$ cat src/rtl/scaler_channel_reader.sv
// scaler_channel_reader
// Bus-side reader for the scaler's CHAT (high) / CHBT (low) 14-bit ports.
// It strobes the high word, then the low word, then the high word again.
// If the two high words differ, the scaler carried mid-read. In that case
// the low word and the high word are re-read, up to MAX_RETRY times.
// The result is one coherent 28-bit count with a single-cycle valid pulse.
// Optional feature: define SCALER_READER_MONO_EN to add the mono_err output.
// That output flags a good count that went backwards relative to the last
// good count.
module scaler_channel_reader #(
    parameter int STROBE_CYC = 4,
    parameter int GAP_CYC    = 1,
    parameter int MAX_RETRY  = 3
) (
    input  logic        clk,
    input  logic        rst_,
    input  logic        req,
    input  logic [13:0] chat,
    input  logic [13:0] chbt,
    output logic        RCHAT_,
    output logic        RCHBT_,
    output logic        busy,
    output logic        valid,
    output logic [27:0] count,
    output logic [1:0]  retries,
    output logic        fail
`ifdef SCALER_READER_MONO_EN
    ,
    output logic        mono_err
`endif
);

    // One down-counter times both strobe and gap states.
    // It must hold the larger of the two lengths minus one.
    localparam int MAX_CYC = (STROBE_CYC > GAP_CYC) ? STROBE_CYC : GAP_CYC;
    localparam int CW      = (MAX_CYC < 2) ? 1 : $clog2(MAX_CYC);
    localparam int RW      = (MAX_RETRY < 1) ? 1 : $clog2(MAX_RETRY + 1);
    localparam int RW2     = (RW < 2) ? 2 : RW;

    localparam logic [CW-1:0] S_LOAD = CW'(STROBE_CYC - 1);
    localparam logic [CW-1:0] G_LOAD = CW'(GAP_CYC - 1);
    localparam logic [RW-1:0] R_MAX  = RW'(MAX_RETRY);

    typedef enum logic [2:0] {
        IDLE,
        RDH1,
        GAPA,
        RDL,
        GAPB,
        RDH2,
        CHECK,
        DONE
    } state_t;

    state_t          state_q, state_d;
    logic [CW-1:0]   cnt_q, cnt_d;
    logic [RW-1:0]   rtry_q, rtry_d;
    logic [13:0]     hi1_q, hi1_d;
    logic [13:0]     lo_q, lo_d;
    logic [13:0]     hi2_q, hi2_d;
    logic [27:0]     count_q, count_d;
    logic [1:0]      retries_q, retries_d;
    logic            fail_q, fail_d;
    logic            rchat_q, rchbt_q, busy_q, valid_q;
    logic            tick;
    logic [RW2-1:0]  rtry_w;
    logic [1:0]      rtry_sat;

    // The 2-bit retries output saturates at 3, whatever MAX_RETRY is.
    assign rtry_w   = RW2'(rtry_q);
    assign rtry_sat = (rtry_w > RW2'(2)) ? 2'd3 : rtry_w[1:0];

    // Last cycle of the current timed state.
    assign tick = (cnt_q == '0);

    // Next-state, sample capture and result formation.
    always_comb begin
        state_d   = state_q;
        cnt_d     = tick ? cnt_q : cnt_q - 1'b1;
        rtry_d    = rtry_q;
        hi1_d     = hi1_q;
        lo_d      = lo_q;
        hi2_d     = hi2_q;
        count_d   = count_q;
        retries_d = retries_q;
        fail_d    = fail_q;
        unique case (state_q)
            IDLE: begin
                if (req) begin
                    state_d = RDH1;
                    cnt_d   = S_LOAD;
                    rtry_d  = '0;
                end
            end
            RDH1: begin
                if (tick) begin
                    hi1_d   = chat;
                    state_d = GAPA;
                    cnt_d   = G_LOAD;
                end
            end
            GAPA: begin
                if (tick) begin
                    state_d = RDL;
                    cnt_d   = S_LOAD;
                end
            end
            RDL: begin
                if (tick) begin
                    lo_d    = chbt;
                    state_d = GAPB;
                    cnt_d   = G_LOAD;
                end
            end
            GAPB: begin
                if (tick) begin
                    state_d = RDH2;
                    cnt_d   = S_LOAD;
                end
            end
            RDH2: begin
                if (tick) begin
                    hi2_d   = chat;
                    state_d = CHECK;
                end
            end
            CHECK: begin
                if (hi2_q == hi1_q) begin
                    state_d   = DONE;
                    count_d   = {hi1_q, lo_q};
                    retries_d = rtry_sat;
                    fail_d    = 1'b0;
                end else if (rtry_q < R_MAX) begin
                    // A carry happened. The newer high word becomes the
                    // reference, and the low/high pair is read again.
                    hi1_d   = hi2_q;
                    rtry_d  = rtry_q + 1'b1;
                    state_d = GAPA;
                    cnt_d   = G_LOAD;
                end else begin
                    state_d   = DONE;
                    count_d   = {hi2_q, lo_q};
                    retries_d = rtry_sat;
                    fail_d    = 1'b1;
                end
            end
            DONE: begin
                state_d = IDLE;
            end
            default: begin
                state_d = IDLE;
            end
        endcase
    end

    // FSM state, samples, and registered pin outputs decoded from the next state.
    always_ff @(posedge clk or negedge rst_) begin
        if (!rst_) begin
            state_q   <= IDLE;
            cnt_q     <= '0;
            rtry_q    <= '0;
            hi1_q     <= '0;
            lo_q      <= '0;
            hi2_q     <= '0;
            count_q   <= '0;
            retries_q <= '0;
            fail_q    <= 1'b0;
            rchat_q   <= 1'b1;
            rchbt_q   <= 1'b1;
            busy_q    <= 1'b0;
            valid_q   <= 1'b0;
        end else begin
            state_q   <= state_d;
            cnt_q     <= cnt_d;
            rtry_q    <= rtry_d;
            hi1_q     <= hi1_d;
            lo_q      <= lo_d;
            hi2_q     <= hi2_d;
            count_q   <= count_d;
            retries_q <= retries_d;
            fail_q    <= fail_d;
            rchat_q   <= !((state_d == RDH1) || (state_d == RDH2));
            rchbt_q   <= (state_d != RDL);
            busy_q    <= (state_d != IDLE);
            valid_q   <= (state_d == DONE);
        end
    end

    assign RCHAT_  = rchat_q;
    assign RCHBT_  = rchbt_q;
    assign busy    = busy_q;
    assign valid   = valid_q;
    assign count   = count_q;
    assign retries = retries_q;
    assign fail    = fail_q;

`ifdef SCALER_READER_MONO_EN
    localparam logic [27:0] WRAP_LIM = 28'h010_0000;

    logic [27:0] last_q, last_d;
    logic        mono_q, mono_d;

    // Judge monotonicity on every good (non-fail) result.
    // A wrap from all-ones to a small value is allowed.
    always_comb begin
        last_d = last_q;
        mono_d = mono_q;
        if ((state_q == CHECK) && (state_d == DONE) && !fail_d) begin
            mono_d = (count_d < last_q) &&
                     !((last_q == 28'hFFF_FFFF) && (count_d < WRAP_LIM));
            last_d = count_d;
        end
    end

    // Last-good count and the held error flag.
    always_ff @(posedge clk or negedge rst_) begin
        if (!rst_) begin
            last_q <= '0;
            mono_q <= 1'b0;
        end else begin
            last_q <= last_d;
            mono_q <= mono_d;
        end
    end

    assign mono_err = mono_q;
`endif

endmodule

$ cat config.mk
export PLATFORM = asap7
export DESIGN_NAME = scaler_channel_reader
export DESIGN_NICKNAME = d
export VERILOG_FILES = /design/src/rtl/scaler_channel_reader.sv
export SDC_FILE = /design/constraint.sdc
export NUM_CORES = 1
export LEC_CHECK = 0
export BUFFER_PORTS_ARGS = -buffer_cell BUFx2_ASAP7_75t_R
export CAP_MARGIN = 20
export CORE_UTILIZATION = 45
export CORNER = TC
export CTS_CLUSTER_SIZE = 16
export DETAILED_ROUTE_END_ITERATION = 8
export GPL_TIMING_DRIVEN = 0
export MAX_ROUTING_LAYER = M5
export PLACE_DENSITY_LB_ADDON = 0.25
export RECOVER_POWER = 50
export SYNTH_ARGS = -nofsm -noshare
export SYNTH_HDL_FRONTEND = slang
export SYNTH_SLANG_ARGS = --single-unit
$ cat constraint.sdc
# times in ps, capacitances in fF
create_clock -name clk -period 390 [get_ports clk]
set_clock_uncertainty 5 [all_clocks]
set_input_delay 58.5 -clock clk [delete_from_list [all_inputs] [get_ports clk]]
set_output_delay 58.5 -clock clk [all_outputs]
set_load 0.5 [all_outputs]
$ cat asap7_excerpts/config.mk
# Excerpt of asap7/config.mk
# A value set with ?= is a default, which the design's own settings replace.
export DONT_USE_CELLS          = *x1p*_ASAP7* *xp*_ASAP7*
export DONT_USE_CELLS          += SDF* ICG*
export PLACE_DENSITY ?= 0.60
export MIN_ROUTING_LAYER       ?= M2
export MIN_CLK_ROUTING_LAYER   ?= M4
export MAX_ROUTING_LAYER       ?= M7
$ cat asap7_excerpts/tech.lef
# Excerpt of asap7/lef/asap7_tech_1x_201209.lef
LAYER M2
  TYPE ROUTING ;
  DIRECTION HORIZONTAL ;
  WIDTH 0.018 ;
  PITCH 0.045 0.036 ;
END M2
LAYER M3
  TYPE ROUTING ;
  DIRECTION VERTICAL ;
  PITCH 0.036 ;
  WIDTH 0.018 ;
END M3
LAYER M4
  TYPE ROUTING ;
  DIRECTION HORIZONTAL ;
  PITCH 0.048 ;
  WIDTH 0.024 ;
END M4
LAYER M5
  TYPE ROUTING ;
  DIRECTION VERTICAL ;
  PITCH 0.048 ;
  WIDTH 0.024 ;
END M5
LAYER M6
  TYPE ROUTING ;
  DIRECTION HORIZONTAL ;
  PITCH 0.064 ;
  WIDTH 0.032 ;
END M6
LAYER M7
  TYPE ROUTING ;
  DIRECTION VERTICAL ;
  PITCH 0.064 ;
  WIDTH 0.032 ;
  TYPE ROUTING ;
  DIRECTION VERTICAL ;
END M7
# Excerpt of asap7/lef/asap7sc7p5t_28_R_1x_220121a.lef
SITE asap7sc7p5t
  CLASS CORE ;
  SIZE 0.054 BY 0.270 ;
END asap7sc7p5t
$ cat asap7_excerpts/setRC.tcl
# Excerpt of asap7/setRC.tcl
# kohm/um and fF/um, for estimates until the routed wires are extracted.
set_layer_rc -layer M2 -resistance 4.62311E-02 -capacitance 1.84542E-01
set_layer_rc -layer M3 -resistance 3.63251E-02 -capacitance 1.53955E-01
set_layer_rc -layer M4 -resistance 2.03083E-02 -capacitance 1.89434E-01
set_layer_rc -layer M5 -resistance 1.93005E-02 -capacitance 1.71593E-01
set_layer_rc -layer M6 -resistance 1.18619E-02 -capacitance 1.76146E-01
set_layer_rc -layer M7 -resistance 1.25311E-02 -capacitance 1.47030E-01
set_wire_rc -signal -resistance 3.23151E-02 -capacitance 1.73323E-01
set_wire_rc -clock -resistance 5.13971E-02 -capacitance 1.44549E-01
$ cat asap7_excerpts/cells.lib
/* Parts of the Liberty data used for synthesis and timing (excerpt, values as in the source).
   Cells: for some kinds of gate, the type with the most total area after synthesis of run 1. Some
   cells of the worst setup path after synthesis of run 1 are included. Delay tables are given for
   some arcs of that path, cut to the rows and columns near its slews and loads. Of an arc's
   conditions, only those that set its delay on the path are kept. Further tables are examples, with
   their first few index points only. Units and nominal conditions, the same in each file, are given
   once. Everything else is left out. */
/* asap7/lib/NLDM/asap7sc7p5t_AO_RVT_TT_nldm_211120.lib.gz */
library (asap7sc7p5t_AO_RVT_TT_nldm_211120) {
  delay_model : table_lookup;
  capacitive_load_unit (1,ff);
  leakage_power_unit : "1pW";
  time_unit : "1ps";
  voltage_unit : "1V";
  nom_temperature : 25;
  nom_voltage : 0.7;
  operating_conditions (PVT_0P7V_25C) {
    process : 1;
    temperature : 25;
    voltage : 0.7;
  }
  cell (AOI21x1_ASAP7_75t_R) {
    area : 0.11664;
    leakage_power () {
      value : 126.959;
    }
    pin (Y) {
      direction : output;
      function : "(!A1 * !B) + (!A2 * !B)";
    }
    pin (A1) {
      direction : input;
      capacitance : 1.11252;
    }
    pin (A2) {
      direction : input;
      capacitance : 0.963289;
    }
    pin (B) {
      direction : input;
      capacitance : 1.13437;
    }
  }
}
/* asap7/lib/NLDM/asap7sc7p5t_INVBUF_RVT_TT_nldm_220122.lib.gz */
library (asap7sc7p5t_INVBUF_RVT_TT_nldm_211120) {
  lu_table_template (delay_template_7x7_x1) {
    variable_1 : input_net_transition;
    variable_2 : total_output_net_capacitance;
  }
  cell (BUFx3_ASAP7_75t_R) {
    area : 0.08748;
    pin (Y) {
      direction : output;
      function : "A";
      timing () {
        related_pin : "A";
        timing_sense : positive_unate;
        timing_type : combinational;
        cell_fall (delay_template_7x7_x1) {
          index_1 ("20, 40");
          index_2 ("1.44, 2.88, 5.76, 11.52");
          values ( \
            "22.0225, 24.2364, 27.9728, 34.4761", \
            "28.2286, 30.5576, 34.4179, 41.1153" \
          );
        }
      }
    }
    pin (A) {
      direction : input;
      capacitance : 0.62959;
    }
  }
  cell (INVx1_ASAP7_75t_R) {
    area : 0.04374;
    leakage_power () {
      value : 51.1588;
    }
    pin (Y) {
      direction : output;
      function : "!A";
    }
    pin (A) {
      direction : input;
      capacitance : 0.619928;
    }
  }
}
/* asap7/lib/NLDM/asap7sc7p5t_OA_RVT_TT_nldm_211120.lib.gz */
library (asap7sc7p5t_OA_RVT_TT_nldm_211120) {
  lu_table_template (delay_template_7x7_x1) {
    variable_1 : input_net_transition;
    variable_2 : total_output_net_capacitance;
  }
  power_lut_template (power_template_7x7_x1) {
    variable_1 : input_transition_time;
    variable_2 : total_output_net_capacitance;
  }
  cell (OA211x2_ASAP7_75t_R) {
    area : 0.11664;
    pin (Y) {
      direction : output;
      function : "(A1 * B * C) + (A2 * B * C)";
      timing () {
        related_pin : "A1";
        timing_sense : positive_unate;
        timing_type : combinational;
        cell_fall (delay_template_7x7_x1) {
          index_1 ("20, 40, 80");
          index_2 ("1.44, 2.88, 5.76, 11.52");
          values ( \
            "35.2463, 39.199, 45.577, 56.3209", \
            "40.2139, 44.1153, 50.442, 61.1515", \
            "48.3965, 52.5205, 59.0482, 69.9597" \
          );
        }
      }
    }
    pin (A1) {
      direction : input;
      capacitance : 0.488092;
    }
    pin (A2) {
      direction : input;
      capacitance : 0.516908;
    }
    pin (B) {
      direction : input;
      capacitance : 0.393812;
    }
    pin (C) {
      direction : input;
      capacitance : 0.404454;
    }
  }
  cell (OA21x2_ASAP7_75t_R) {
    area : 0.10206;
    leakage_power () {
      value : 177.822;
    }
    pin (Y) {
      direction : output;
      function : "(A1 * B) + (A2 * B)";
      internal_power () {
        related_pin : "B";
        when : "(!A1 * A2)";
        rise_power (power_template_7x7_x1) {
          index_1 ("5, 10, 20");
          index_2 ("1.44, 2.88, 5.76");
          values ( \
            "0.171632, 0.179926, 0.188341", \
            "0.167973, 0.176017, 0.184647", \
            "0.163838, 0.167562, 0.176935" \
          );
        }
      }
    }
    pin (A1) {
      direction : input;
      capacitance : 0.554684;
    }
    pin (A2) {
      direction : input;
      capacitance : 0.584891;
    }
    pin (B) {
      direction : input;
      capacitance : 0.572654;
    }
  }
  cell (OAI21x1_ASAP7_75t_R) {
    area : 0.11664;
    pin (Y) {
      direction : output;
      function : "(!A1 * !A2) + (!B)";
      timing () {
        related_pin : "B";
        timing_sense : negative_unate;
        timing_type : combinational;
        when : "(!A1 * A2)";
        cell_rise (delay_template_7x7_x1) {
          index_1 ("10, 20");
          index_2 ("0.72, 1.44");
          values ( \
            "7.60253, 9.22537", \
            "10.0604, 12.2765" \
          );
        }
      }
    }
    pin (A1) {
      direction : input;
      capacitance : 1.1124;
    }
    pin (A2) {
      direction : input;
      capacitance : 0.952497;
    }
    pin (B) {
      direction : input;
      capacitance : 1.25069;
    }
  }
}
/* asap7/lib/NLDM/asap7sc7p5t_SEQ_RVT_TT_nldm_220123.lib */
library (asap7sc7p5t_SEQ_RVT_TT_nldm_220123) {
  lu_table_template (delay_template_7x7) {
    variable_1 : input_net_transition;
    variable_2 : total_output_net_capacitance;
  }
  power_lut_template (passive_power_template_7x1) {
    variable_1 : input_transition_time;
  }
  cell (DFFASRHQNx1_ASAP7_75t_R) {
    area : 0.37908;
    leakage_power () {
      value : 288.555;
    }
    pin (QN) {
      direction : output;
      function : "IQN";
      timing () {
        related_pin : "CLK";
        timing_sense : non_unate;
        timing_type : rising_edge;
        cell_fall (delay_template_7x7) {
          index_1 ("5, 10");
          index_2 ("1.44, 2.88, 5.76");
          values ( \
            "58.133, 67.2161, 80.6453", \
            "59.8579, 68.9454, 82.3745" \
          );
        }
      }
    }
    pin (CLK) {
      direction : input;
      capacitance : 0.462899;
      internal_power () {
        when : "(!D * !RESETN * !SETN * !QN)";
        rise_power (passive_power_template_7x1) {
          index_1 ("5, 10, 20");
          values ( \
            "0.267014, 0.264108, 0.259228" \
          );
        }
      }
    }
    pin (D) {
      direction : input;
      capacitance : 0.561679;
    }
    pin (RESETN) {
      direction : input;
      capacitance : 0.73979;
    }
    pin (SETN) {
      direction : input;
      capacitance : 1.07945;
    }
    ff (IQN,IQNN) {
      clear : "!SETN";
      clocked_on : "CLK";
      next_state : "!D";
      preset : "!RESETN";
    }
  }
}
/* asap7/lib/NLDM/asap7sc7p5t_SIMPLE_RVT_TT_nldm_211120.lib.gz */
library (asap7sc7p5t_SIMPLE_RVT_TT_nldm_211120) {
  lu_table_template (delay_template_7x7_x1) {
    variable_1 : input_net_transition;
    variable_2 : total_output_net_capacitance;
  }
  cell (NAND2x1_ASAP7_75t_R) {
    area : 0.08748;
    leakage_power () {
      value : 91.2355;
    }
    pin (Y) {
      direction : output;
      function : "(!A) + (!B)";
    }
    pin (A) {
      direction : input;
      capacitance : 0.990183;
    }
    pin (B) {
      direction : input;
      capacitance : 0.990331;
    }
  }
  cell (OR3x1_ASAP7_75t_R) {
    area : 0.08748;
    pin (Y) {
      direction : output;
      function : "(A) + (B) + (C)";
      timing () {
        related_pin : "C";
        timing_sense : positive_unate;
        timing_type : combinational;
        cell_fall (delay_template_7x7_x1) {
          index_1 ("5, 10, 20");
          index_2 ("0.72, 1.44");
          values ( \
            "27.9606, 31.5357", \
            "29.074, 32.6708", \
            "31.1625, 34.7543" \
          );
        }
      }
    }
    pin (A) {
      direction : input;
      capacitance : 0.591509;
    }
    pin (B) {
      direction : input;
      capacitance : 0.553062;
    }
    pin (C) {
      direction : input;
      capacitance : 0.553348;
    }
  }
  cell (OR5x1_ASAP7_75t_R) {
    area : 0.11664;
    pin (Y) {
      direction : output;
      function : "(A) + (B) + (C) + (D) + (E)";
      timing () {
        related_pin : "E";
        timing_sense : positive_unate;
        timing_type : combinational;
        cell_fall (delay_template_7x7_x1) {
          index_1 ("5, 10, 20");
          index_2 ("1.44, 2.88, 5.76");
          values ( \
            "49.9858, 57.2298, 69.0952", \
            "51.051, 58.3369, 70.1981", \
            "52.9409, 60.2208, 72.0801" \
          );
        }
      }
    }
    pin (A) {
      direction : input;
      capacitance : 0.516661;
    }
    pin (B) {
      direction : input;
      capacitance : 0.469667;
    }
    pin (C) {
      direction : input;
      capacitance : 0.468006;
    }
    pin (D) {
      direction : input;
      capacitance : 0.468636;
    }
    pin (E) {
      direction : input;
      capacitance : 0.505944;
    }
  }
  cell (XOR2x2_ASAP7_75t_R) {
    area : 0.16038;
    pin (Y) {
      direction : output;
      function : "(A * !B) + (!A * B)";
      timing () {
        related_pin : "B";
        timing_sense : positive_unate;
        timing_type : combinational;
        when : "!A";
        cell_fall (delay_template_7x7_x1) {
          index_1 ("20, 40, 80");
          index_2 ("1.44, 2.88, 5.76");
          values ( \
            "30.3008, 33.9203, 39.8273", \
            "35.2004, 38.8317, 44.7506", \
            "42.8682, 46.6986, 52.813" \
          );
        }
      }
    }
    pin (A) {
      direction : input;
      capacitance : 0.920837;
    }
    pin (B) {
      direction : input;
      capacitance : 0.972031;
    }
  }
}
# --- Word level (Yosys, flattened, before mapping) ---
# Cells that the tools add are included.
# W data, S select, Z words.
classes:
  order_cmp: 2
  addsub: 2
  muxes: 31
  n_eq_ne: 17
  n_reduce_logical: 14
ops:
  columns: ["op", "n"]
  rows:
  - ["$mux W28", 2]
  - ["$mux W14", 3]
  - ["$pmux W14 S2", 1]
  - ["$mux W2", 12]
  - ["$mux W3", 8]
  - ["$pmux W3 S8", 1]
  - ["$eq A3 B3 Y1 const B", 6]
  - ["$eq A14 B14 Y1", 1]
  - ["$ne A2 B2 Y1 const B", 5]
  - ["$pmux W2 S4", 1]
  - ["$reduce_and A4 Y1", 2]
  - ["$eq A3 B1 Y1 const B", 2]
  - ["$eq A3 B2 Y1 const B", 2]
  - ["$reduce_and A2 Y1", 3]
  - ["$pmux W2 S2", 1]
  - ["$reduce_bool A2 Y1", 2]
  - ["$reduce_or A2 Y1", 2]
  - ["$logic_not A3 Y1", 1]
  - ["$ne A3 B2 Y1 const B", 1]
  - ["$reduce_bool A3 Y1", 1]
  - ["$add A2 B1 Y2 const B", 1]
  - ["$gt A2 B2 Y1 const B", 1]
  - ["$logic_not A2 Y1", 1]
  - ["$lt A2 B2 Y1 const B", 1]
  - ["other kinds (4)", 5]
totals:
  register_bits: 84
  wordCells: 79
  out_inout_bits: 35

# --- Depth between registers and ports, before layout ---
# Gate-level depths: netlist of run 1.
depth:
  ltp_word: 7
  depth_mapped: 8
  ltp_nobuf: 7

# --- Worst setup path after synthesis of run 1 ---
# No wires, ideal clock.
synth_path:
  path_type: "register to register"
  startpoint: "register hi2_q[6]"
  endpoint: "register hi1_q[3]"
  path_buffers: 1
  setup_time_ps: 25.3
  setup_slack_ps: 49.6
  required_time_ps: 359.7
  path_stages_with_launch: 8
  arrival_ps: 310.1
  path_cell_list: "DFFASRHQNx1 XOR2x2 OR4x1 OR5x1 OA211x2 BUFx3 OR3x1 OAI21x1"
synth_via:
  elab_chain_cells: 3
synth_lines:
  columns: ["item", "line_no", "text"]
  rows:
  - ["from (decl)", "60", "logic [13:0] hi2_q, hi2_d;"]
  - ["from (signal assigned)", "178", "hi2_q <= hi2_d;"]
  - ["$eq A14 B14 Y1", "128", "if (hi2_q == hi1_q) begin"]
  - ["$ne A2 B2 Y1 (no line)", null, null]
  - ["$reduce_and A4 Y1 (no line)", null, null]
  - ["to (signal assigned)", "176", "hi1_q <= hi1_d;"]
  - ["to (decl)", "58", "logic [13:0] hi1_q, hi1_d;"]
# No other way between the ends.
# A chain may end at the register's enable or synchronous reset.

# --- Final worst setup path of run 1 ---
layout_path:
  startpoint: "register hi2_q[9]"
  endpoint: "register hi1_q[5]"
# The elaborated chain is that of the path after synthesis.

# --- Cells and area after synthesis of run 1, for the excerpt's cell types ---
synth_cell_usage:
  columns: ["cell", "n", "total_area_um2"]
  rows:
  - ["DFFASRHQNx1", 84, 31.843]
  - ["OA21x2", 59, 6.022]
  - ["AOI21x1", 27, 3.149]
  - ["NAND2x1", 29, 2.537]
  - ["INVx1", 48, 2.100]
  - ["XOR2x2", 13, 2.085]
  - ["OAI21x1", 15, 1.750]
  - ["OR3x1", 20, 1.750]
  - ["OA211x2", 3, 0.350]
  - ["OR5x1", 2, 0.233]
  - ["BUFx3", 1, 0.087]
  - ["other types (21)", 92, 8.806]
  - ["all cells", 393, 60.711]

# --- Worst setup path after synthesis of run 1, arc by arc ---
# No wires, ideal clock.
synth_launch:
  path_type: "register to register"
  launch_clk_at_ps: 0.0
synth_path_arcs:
  columns: ["cell", "pins", "edges", "input_slew_ps", "load_cap_fF", "arc_delay_ps", "out_arrival_ps"]
  rows:
  - ["DFFASRHQNx1", "CLK -> QN", "rise -> fall", 0.0, 3.59, 68.8, 68.8]
  - ["XOR2x2", "B -> Y", "fall -> fall", 42.6, 0.57, 33.5, 102.3]
  - ["OR4x1", "D -> Y", "fall -> fall", 9.5, 0.51, 36.4, 138.6]
  - ["OR5x1", "E -> Y", "fall -> fall", 12.5, 2.04, 54.6, 193.2]
  - ["OA211x2", "A1 -> Y", "fall -> fall", 25.8, 4.89, 45.1, 238.3]
  - ["BUFx3", "A -> Y", "fall -> fall", 27.0, 5.53, 29.9, 268.2]
  - ["OR3x1", "C -> Y", "fall -> fall", 17.3, 1.25, 33.3, 301.5]
  - ["OAI21x1", "B -> Y", "fall -> rise", 16.0, 0.56, 8.6, 310.1]
synth_path_end:
  arrival_ps: 310.1
  required_time_ps: 359.7
  setup_slack_ps: 49.6

==> summary.md, run 1 <==
| Metric | Value |
|---|---|
| Via count | `4,127` |
| Max Clock Freq | `2.736 GHz` |
| Total Routed Length | `1.148 mm` |
| Fin cells | `642` |
| DRC viols | `0` |
| Die X | `13.62 um` |
| Slew headroom | `34.37%` |
| Worst VDD drop | `0.004528 V` |
| Global route total overflow | `0` |
| Routed length on M2 | `439 um` |
| Worst path bufs/invs | `1` |
| Leak pwr | `0.04626 uW` |
| DP Cell Count | `626` |
| Vias in the first global route | `3,869` |
| Cell area power density | `17,630 nW/um2` |
| DP HPWL | `841.4 um` |
| Final hold violations | `0` |
| Number of diodes | `0` |
| CTS Hold Bufs | `0` |
| Crit-path slowest cell | `DFFASRHQNx1` |
| Clk pin slew, worst setup/hold paths | `26 ps` |
| Fin crit share | `93.70%` |
| CTS max path bufs | `2` |
| Warnings from Yosys | `1` |
| Global Route Usage Sum | `10.50%` |
| Die Footprint | `185.4 um2` |
| WL/cell | `1.788 um` |
| Antenna Nets Post-Route | `0` |
| # port buffers | `65` |
| CTS root buf | `BUFx4` |
| Predominant post-synthesis flop cell | `DFFASRHQNx1` |
| Initial DRT Pass Iterations | `2` |
| Endpoints failing setup | `0` |
| Vias/cell | `6.428` |
| TritonCTS buffer count | `9` |
| Skew-Pair Late Insertion Delay | `64 ps` |
| #FFs+latches synth | `84` |
| Worst-path maximum fanout | `10` |
| Avg Cell Area, Syn | `0.1545 um2` |
| Final min period | `365.4 ps` |
| Area of the core | `131.0 um2` |
| Area after DPL | `71.98 um2` |
| Wire length on M4 | `105 um` |
| Post-layout util | `55.99%` |
| Cell row count | `42` |
| Crit path kind | `flip-flop to flip-flop` |
| Clock Sink Count | `84` |
| Max incr delay on CP | `81 ps` |
| DR WL M3 | `559 um` |
| Routability cong. | `0.5835` |
| Synthesis-to-finish area growth | `20.85%` |
| Hold Path Class | `primary input to flip-flop` |
| Slew Viols, Final | `0` |
| Crit path DAT | `406 ps` |
| Status | `completed` |
| WP data required | `430 ps` |
| Nets | `584` |
| Startpoint types | `flip-flop` |
| Max-cap check violation count | `0` |
| H-Tree Depth | `3` |
| Worst-margin pin slew | `210.0 ps` |
| Sequential share of the synthesized area | `52.45%` |
| TritonCTS clock tree | `built` |
| CP delay by family, top | `simple AND/OR/NAND/NOR gates` |
| Highest metal used | `M5` |
| Yosys cell types | `32` |
| Ys async rst share | `100.0%` |
| Largest net degree at the start of global routing | `47` |
| Cell Area, Synth | `60.71 um2` |
| Postcts setup bufs | `0` |
| Die Ht | `13.62 um` |
| DR iter-0 viols | `62` |
| Synth Instances | `393` |
| Final Cell Area | `73.37 um2` |
| Post_cts resized | `0` |
| Critical path endpoint category | `flip-flop` |
| Global-route wire length before repair | `1.876 mm` |
| Initial core utilization | `46.33%` |
| Layout cell share with drive strength beyond 1 | `34.05%` |
| Setup TNS | `0 ps` |
| RSZ-0062 raised after global routing | `no` |
| I/O pin total | `66` |
| CP cell instances | `XOR2x2, OR4x1, OR5x1, OA211x2, BUFx3, OR3x1, OAI21x1` |
metal layers:
| layer | vias to the layer above | global-route usage (%) |
|---|---|---|
| M1 | 1533 | - |
| M2 | 2313 | 19.16 |
| M3 | 233 | 15.45 |
| M4 | 48 | 2.252 |
| M5 | 0 | 2.834 |
| M6 | 0 | - |
| M7 | - | - |
synth_stat cells, types with 2 or more instances:
cell,n,share of area [%]
AND2x2,4,0.58
AND3x1,4,0.58
AO21x1,24,3.5
AO22x1,2,0.43
AOI21x1,27,5.2
AOI22x1,3,0.72
BUFx2,18,2.2
BUFx6f,3,0.72
DFFASRHQNx1,84,52
INVx1,48,3.5
NAND2x1,29,4.2
NOR2x1,19,2.7
OA211x2,3,0.58
OA21x2,59,9.9
OAI21x1,15,2.9
OAI22x1,2,0.48
OR3x1,20,2.9
OR4x1,2,0.34
OR5x1,2,0.38
XOR2x2,13,3.4
cells in the final DEF, fill, tap and decap left out, types with 4 or more instances in the layout:
cell | synthesis | final
XOR2x2 | 13 | 13
INVx1 | 48 | 48
BUFx2 | 18 | 85
OAI21x1 | 15 | 15
AOI21x1 | 27 | 27
TIEHIx1 | 1 | 84
DFFASRHQNx1 | 84 | 84
AND2x2 | 4 | 4
NAND2x1 | 29 | 29
NOR2x1 | 19 | 19
OR3x1 | 20 | 20
BUFx4 | 0 | 9
AO21x1 | 24 | 24
AND3x1 | 4 | 4
OA21x2 | 59 | 59
cell families after synthesis:
| family | share of synthesized area [%] |
|---|---|
| AOI/OAI and AO/OA | 24.09 |
| DFF | 52.45 |
| and+or+nand+nor | 12.70 |
| xor gates and xnor gates | 3.434 |
| other | 0.07205 |
| buffers and inverters | 7.253 |
state kept, by name (all words and copies together) (netlist names), 2 cells and up:
register,flops
cnt_q,2
hi1_q,14
rtry_q,2
state_q,3
hi2_q,14
retries,2
count,28
lo_q,14
worst paths after layout:
| check | start | end | slack (ps) | cells past startpoint |
|---|---|---|---|---|
| setup / recovery | hi2_q[9] | hi1_q[5] | 25 | 7 |
| hold / removal | chbt[8] | lo_q[8] | 6 | 2 |
| setup reg to reg | hi2_q[9] | hi1_q[5] | 25 | 7 |
| hold reg to reg | lo_q[5] | count[5] | 51 | 1 |
| max in group asynchronous | rst_ | hi2_q[11] | 194 | 2 |
| min in group asynchronous | rst_ | lo_q[1] | 17 | 1 |
where the power goes:
group | switching, uW | internal, uW | leakage (uW) | total, uW
Sequential | 104 | 440 | 0.0149 | 545
Combinational | 263 | 326 | 0.0292 | 589
Clock | 85.4 | 74.9 | 0.00216 | 160
Total | 453 | 841 | 0.0463 | 1290
area by class of cell:
type / instances / area, um2
multi-input cells: 235 / 24.42
well taps: 84 / 2.449
plain buffers: 24 / 2.216
tie cells: 84 / 3.674
fillers: 723 / 57.68
clock inverters: 3 / 0.2187
flip-flops and latches: 84 / 31.84
inverters: 49 / 2.187
clock buffers: 13 / 1.545
repair buffers: 66 / 4.811
through the flow:
| step | setup slack (ps) | power [uW] | hold slack, ps |
|---|---|---|---|
| after floorplan | 49.58 | 1016 | 26.83 |
| after global routing | 16.81 | 1347 | 2.675 |
| after global placement | 27.86 | 1132 | 52.22 |
| final | 24.57 | 1294 | 5.981 |
| after CTS | 26.37 | 1300 | 3.760 |
| after detailed placement | 25.38 | 1144 | 53.09 |
Note: power is estimated with default switching activity, not from simulation.
==> run 2: changes to the inputs <==
--- a/config.mk
+++ b/config.mk
@@ -5,9 +5,10 @@
 export SDC_FILE = /design/constraint.sdc
 export NUM_CORES = 1
 export LEC_CHECK = 0
+export ABC_AREA = 1
 export BUFFER_PORTS_ARGS = -buffer_cell BUFx2_ASAP7_75t_R
 export CAP_MARGIN = 20
-export CORE_UTILIZATION = 45
+export CORE_UTILIZATION = 55
 export CORNER = TC
 export CTS_CLUSTER_SIZE = 16
 export DETAILED_ROUTE_END_ITERATION = 8
==> summary.md, run 2 <==
| Metric | Value |
|---|---|
| DP HPWL | `846.9 um (was 841.4 um)` |
| Vias in the first global route | `4,108 (was 3,869)` |
| Sequential share of the synthesized area | `48.67% (was 52.45%)` |
| Initial DRT Pass Iterations | `3 (was 2)` |
| Clk pwr share | `13.7% (was 12.4%)` |
| TritonCTS clock tree | `built (unchanged)` |
| Area of the core | `117.2 um2 (was 131.0 um2)` |
| Status | `completed (unchanged)` |
| Crit-path slowest cell | `DFFASRHQNx1 (unchanged)` |
| Top cells by area, synth | `DFFASRHQNx1, NAND2x1, OAI21x1 (was DFFASRHQNx1, OA21x2, AOI21x1)` |
| Share of the synthesized area in the top cell type | `48.67% (was 52.45%)` |
| Worst path bufs/invs | `4 (was 1)` |
| Cell mode on critical path | `NAND2x1` |
| Ys async rst share | `100.0% (unchanged)` |
| Predominant post-synthesis flop cell | `DFFASRHQNx1 (unchanged)` |
| Cell row count | `40 (was 42)` |
| Combinational power share | `48.9% (was 45.5%)` |
| Hold Path Class | `primary input to flip-flop (unchanged)` |
| Final min period | `342.1 ps (was 365.4 ps)` |
| Antenna Nets Post-Route | `0 (unchanged)` |
| GRT Max-Usage Layer | `M2 (unchanged)` |
| GRT M2 Usage | `19.81% (was 19.16%)` |
| Sw Share | `40.68% (was 35.00%)` |
| Synthesis-to-finish area growth | `19.28% (was 20.85%)` |
| CTS max path bufs | `2 (unchanged)` |
| Slew Viols, Final | `0 (unchanged)` |
| Fin Hold WS | `5.913 ps (was 5.981 ps)` |
| Final hold violations | `0 (unchanged)` |
| NetSw | `479.6 uW (was 452.8 uW)` |
| Vias/cell | `5.867 (was 6.428)` |
| Cell Area, Synth | `65.42 um2 (was 60.71 um2)` |
| DRC viols | `0 (unchanged)` |
| Avg Cell Area, Syn | `0.1371 um2 (was 0.1545 um2)` |
| Global Route Usage Sum | `11.27% (was 10.50%)` |
| Largest net degree at the start of global routing | `46 (was 47)` |
| GR Util M3 | `17.34% (was 15.45%)` |
| Clock Sink Count | `84 (unchanged)` |
| Die Ht | `12.91 um (was 13.62 um)` |
| Number of diodes | `0 (unchanged)` |
| WP data required | `432 ps (was 430 ps)` |
| Crit path DAT | `384 ps (was 406 ps)` |
| TritonCTS buffer count | `9 (unchanged)` |
| Global route total overflow | `0 (unchanged)` |
| CP cell instances | `INVx2, NAND2x1, NOR2x2, INVx3, BUFx3, OAI21x1, BUFx3, NAND2x1, NAND2x1 (was XOR2x2, OR4x1, OR5x1, OA211x2, BUFx3, OR3x1, OAI21x1)` |
| Top cells by count, synth | `INVx1, NAND2x1, DFFASRHQNx1 (was DFFASRHQNx1, OA21x2, INVx1)` |
| Leak pwr | `0.05387 uW (was 0.04626 uW)` |
| Endpoints failing setup | `0 (unchanged)` |
| WL/cell | `1.563 um (was 1.788 um)` |
| Via count | `4,242 (was 4,127)` |
| Seq pwr share | `37.4% (was 42.1%)` |
| RSZ-0062 raised after global routing | `no (unchanged)` |
| Worst-path maximum fanout | `10 (unchanged)` |
| Postcts setup bufs | `0 (unchanged)` |
| Post_cts resized | `0 (unchanged)` |
| Die X | `12.91 um (was 13.62 um)` |
| Slew headroom | `35.09% (was 34.37%)` |
| #FFs+latches synth | `84 (unchanged)` |
| Worst VDD drop | `0.006381 V (was 0.004528 V)` |
| Worst-margin pin slew | `207.7 ps (was 210.0 ps)` |
| Synth Instances | `477 (was 393)` |
| DR iter-0 viols | `82 (was 62)` |
| DP Cell Count | `706 (was 626)` |
| Cell taking the most area after synthesis | `DFFASRHQNx1 (unchanged)` |
| # port buffers | `65 (unchanged)` |
| Initial core utilization | `55.81% (was 46.33%)` |
| Total Routed Length | `1.130 mm (was 1.148 mm)` |
| Die Footprint | `166.6 um2 (was 185.4 um2)` |
| M4 Resource Use GR | `1.587% (was 2.252%)` |
| Skew-Pair Late Insertion Delay | `64 ps (about the same)` |
| Crit path kind | `flip-flop to flip-flop (unchanged)` |
| I/O pin total | `66 (unchanged)` |
| Setup TNS | `0 ps (unchanged)` |
| Pint | `699.2 uW (was 840.9 uW)` |
| H-Tree Depth | `3 (unchanged)` |
| Max incr delay on CP | `86 ps (was 81 ps)` |
| Fin cells | `723 (was 642)` |
| Max Clock Freq | `2.923 GHz (was 2.736 GHz)` |
| CTS root buf | `BUFx4 (unchanged)` |
| CTS Hold Bufs | `0 (unchanged)` |
| Cell area power density | `15,110 nW/um2 (was 17,630 nW/um2)` |
| Critical path endpoint category | `flip-flop (unchanged)` |
| Max-cap check violation count | `0 (unchanged)` |
| Yosys cell types | `25 (was 32)` |
| Routability cong. | `0.5781 (was 0.5835)` |
| CP delay by family, top | `buffers and inverters (was simple AND/OR/NAND/NOR gates)` |
| Clk pin slew, worst setup/hold paths | `26 ps (about the same)` |
| Startpoint types | `flip-flop (unchanged)` |
| Number of flip-flops in the largest register | `28 (unchanged)` |
| Warnings from Yosys | `1 (unchanged)` |
| Layout cell share with drive strength beyond 1 | `23.79% (was 34.05%)` |
| Fin crit share | `87.71% (was 93.70%)` |
| Commonest non-fill, non-tap cells in the layout | `INVx1, NAND2x1, DFFASRHQNx1, TIEHIx1, BUFx2 (was BUFx2, DFFASRHQNx1, TIEHIx1)` |
| Nets | `669 (was 584)` |
| Global-route wire length before repair | `1.851 mm (was 1.876 mm)` |
[run 2: changes by cell type after synthesis, sizes merged, moves of 3 or more]
| cell | delta |
|---|---|
| AOI22 | -3 |
| OAI21 | +21 |
| NAND2 | +63 |
| AOI21 | -21 |
| OR3 | -18 |
| XOR2 | -4 |
| AO21 | +21 |
| XNOR2 | +14 |
| AND2 | +13 |
| OA21 | -53 |
| BUF | -7 |
| NOR2 | +24 |
| INV | +46 |
[run 2: power groups by stage]
| stage | clock network [uW] | logic (uW) | registers [uW] |
|---|---|---|---|
| detailed placement | 0 | 577 | 450 |
| CTS | 163 | 580 | 442 |
| floorplan | 0 | 497 | 439 |
| global route | 171 | 607 | 449 |
| global placement | 0 | 569 | 446 |
| finish | 161 | 576 | 441 |
[run 2: kinds of logic (layout without fill, tap and decap cells)]
kind of cell              Yosys count  count (layout)  synth area share (%)
DFF                                84              84                 48.67
and+or+nand+nor                   163             163                 22.22
other                               1              84               0.06686
buffers and inverters             112             195                 8.781
xor gates and xnor gates           23              23                 5.639
AOI/OAI and AO/OA                  94              94                 14.62
[run 2: path summary, 6_finish.rpt]
path	startpoint	endpoint	slack, ps	depth (start not counted)
worst max-delay path	state_q[1]	hi1_q[13]	48	9
worst min-delay path	chbt[9]	lo_q[9]	6	2
worst max register to register	state_q[1]	hi1_q[13]	48	9
worst min register to register	count[21]	count[21]	50	1
max in group asynchronous	rst_	hi2_q[9]	185	3
min in group asynchronous	rst_	lo_q[11]	26	2
[run 2: area by class of cell]
| class | instances | area [um2] |
|---|---|---|
| repair buffers | 67 | 4.884 |
| fillers | 623 | 39.19 |
| clock buffers | 12 | 1.400 |
| inverters | 95 | 4.214 |
| plain buffers | 17 | 1.531 |
| clock inverters | 4 | 0.3645 |
| well taps | 80 | 2.333 |
| multi-input cells | 280 | 27.79 |
| tie cells | 84 | 3.674 |
| flip-flops and latches | 84 | 31.84 |
[run 2: metrics by stage]
step | total power [uW] | worst slack [ps] | area, um2 | utilization [%]
6_report | 1179 | 47.93 | 78.03 | 66.57
5_1_grt | 1227 | 35.26 | 78.03 | 66.57
4_1_cts | 1186 | 49.27 | 78.34 | 66.83
3_5_place_dp | 1026 | 51.62 | 76.57 | 65.32
3_3_place_gp | 1015 | 52.91 | 76.12 | 64.94
2_1_floorplan | 935.8 | 81.99 | 69.05 | -
[run 2: metal layers]
metal,wire [um],vias up
M5,59,0
M2,433,2285
M1,-,1664
M7,0,-
M6,0,0
M3,559,229
M4,77,64
==> run 3: changes to the inputs <==
==> constraint.sdc (replaced) <==
# times in ps, capacitances in fF
create_clock -name clk -period 420 [get_ports clk]
set_clock_uncertainty 5 [all_clocks]
set_input_delay 63 -clock clk [delete_from_list [all_inputs] [get_ports clk]]
set_output_delay 63 -clock clk [all_outputs]
set_load 0.5 [all_outputs]
==> summary.md, run 3 (synthesis results as in run 2) <==
| Metric | Value |
|---|---|
| Crit path kind | `flip-flop to flip-flop (unchanged)` |
| Clock Sink Count | `84 (unchanged)` |
| # port buffers | `65 (unchanged)` |
| Worst-path maximum fanout | `10 (unchanged)` |
| Post_cts resized | `0 (unchanged)` |
| Terminus of the critical flop-to-flop path | `hi1_q[10] (was hi1_q[13])` |
| R2R cell count | `9 (unchanged)` |
| RSZ-0062 raised after global routing | `no (unchanged)` |
| Nets | `668 (was 669)` |
| TritonCTS clock tree | `built (unchanged)` |
| WL/cell | `1.561 um (was 1.563 um)` |
| Area of the core | `117.2 um2 (unchanged)` |
| H-Tree Depth | `3 (unchanged)` |
| Global Route Usage Sum | `11.27% (unchanged)` |
| Crit path DAT | `385 ps (was 384 ps)` |
| Die Ht | `12.91 um (unchanged)` |
| Status | `completed (unchanged)` |
| Postcts setup bufs | `0 (unchanged)` |
| DR iter-0 viols | `91 (was 82)` |
| Crit path from | `state_q[1] (unchanged)` |
| Hold Path Class | `primary input to flip-flop (unchanged)` |
| Global-route wire length before repair | `1.851 mm (unchanged)` |
| Critical path endpoint category | `flip-flop (unchanged)` |
| I/O pin total | `66 (unchanged)` |
| Global route total overflow | `0 (unchanged)` |
| Worst-margin pin slew | `200.3 ps (was 207.7 ps)` |
| Largest net degree at the start of global routing | `46 (unchanged)` |
| Commonest non-fill, non-tap cells in the layout | `INVx1, NAND2x1, DFFASRHQNx1, TIEHIx1, BUFx2 (unchanged)` |
| CTS root buf | `BUFx4 (unchanged)` |
| Final min period | `342.2 ps (was 342.1 ps)` |
| DRC viols | `0 (unchanged)` |
| Fin crit share | `81.49% (was 87.71%)` |
| Number of diodes | `0 (unchanged)` |
| Setup TNS | `0 ps (unchanged)` |
| Endpoints failing setup | `0 (unchanged)` |
| Max Clock Freq | `2.922 GHz (was 2.923 GHz)` |
| Vias in the first global route | `4,108 (unchanged)` |
| Vias/cell | `5.868 (was 5.867)` |
| Total Routed Length | `1.127 mm (was 1.130 mm)` |
| DP HPWL | `846.9 um (unchanged)` |
| Cell area power density | `14,040 nW/um2 (was 15,110 nW/um2)` |
| Clk pin slew, worst setup/hold paths | `26 ps (about the same)` |
| Startpoint types | `flip-flop (unchanged)` |
| CTS Hold Bufs | `0 (unchanged)` |
| Skew-Pair Late Insertion Delay | `64 ps (about the same)` |
| Slew headroom | `37.41% (was 35.09%)` |
| Leak pwr | `0.05380 uW (was 0.05387 uW)` |
| FF-to-FF setup slack | `78 ps (was 48 ps)` |
| Via count | `4,237 (was 4,242)` |
| Initial DRT Pass Iterations | `3 (unchanged)` |
| DP Cell Count | `706 (unchanged)` |
| Final hold violations | `0 (unchanged)` |
| Die X | `12.91 um (unchanged)` |
| Worst VDD drop | `0.005923 V (was 0.006381 V)` |
| CP endpoint | `hi1_q[10] (was hi1_q[13])` |
| TritonCTS buffer count | `9 (unchanged)` |
| Number of flip-flops in the largest register | `28 (unchanged)` |
| Initial core utilization | `55.81% (unchanged)` |
| Slew Viols, Final | `0 (unchanged)` |
| Routability cong. | `0.5781 (unchanged)` |
| Layout cell share with drive strength beyond 1 | `23.68% (was 23.79%)` |
| Synthesis-to-finish area growth | `19.17% (was 19.28%)` |
| Max-cap check violation count | `0 (unchanged)` |
| Worst reg2reg startpoint | `state_q[1] (unchanged)` |
| Antenna Nets Post-Route | `0 (unchanged)` |
| Fin cells | `722 (was 723)` |
| Die Footprint | `166.6 um2 (unchanged)` |
| WP data required | `462 ps (was 432 ps)` |
| CTS max path bufs | `2 (unchanged)` |
| Cell row count | `40 (unchanged)` |
==> run 3: cell count changes in the layout (fill, tap and decap cells not counted), sizes merged <==
| cell | delta |
|---|---|
| BUF | -1 |
==> run 3: worst min path at each step <==
stage,cells past startpoint,from,end,slack (ps)
2_1_floorplan,0,rst_,RCHAT_,31
4_1_cts,1,rst_,count[12],8
5_1_grt,2,chbt[1],lo_q[1],6
6_report,2,chbt[9],lo_q[9],10
3_3_place_gp,1,count[23],count[23],51
3_5_place_dp,1,count[5],count[5],52
==> run 3: final cells by class <==
cell class                 count  area, um2
tie                           84      3.674
fill                         621      39.26
buffer                        17      1.531
multi-input combinational    280      27.79
inverter                      95      4.214
clock buffer                  12      1.400
sequential                    84      31.84
tap                           80      2.333
timing repair buffer          66      4.811
clock inverter                 4     0.3645
==> run 3: worst max-delay path, stage by stage (launching register included) <==
cell	delay (ps)
DFFASRHQNx1	86
INVx2	23
NAND2x1	21
NOR2x2	29
INVx3	16
BUFx3	31
OAI21x1	35
BUFx3	42
NAND2x1	16
NAND2x1	15
==> run 3: per-stage QoR <==
stage	worst slack [ps]	utilization, %	cell area (um2)	power [uW]	hold WS [ps]
after floorplan	112.0	-	69.05	869.0	31.33
after global placement	82.91	64.94	76.12	942.1	51.08
after detailed placement	81.62	65.32	76.57	953.0	51.77
after CTS	79.27	66.83	78.34	1101	7.757
after global routing	65.26	66.51	77.96	1139	5.588
final	77.76	66.51	77.96	1094	10.41
==> run 3: where the power goes <==
group          leakage, uW  switching, uW  internal, uW  total [uW]
clock              0.00219           83.8          65.7         150
sequential          0.0133           84.6           325         410
combinational       0.0383            277           258         535
==> run 3: per-layer routing <==
layer / vias up / routed length [um] / global-route usage (%) / share of wire, %
M5: 0 / 59 / 3.752 / 5.2
M4: 64 / 76 / 1.587 / 6.7
M1: 1662 / - / - / -
M6: 0 / 0 / - / 0
M2: 2291 / 431 / 19.81 / 38
M7: - / 0 / - / 0
M3: 220 / 560 / 17.34 / 50
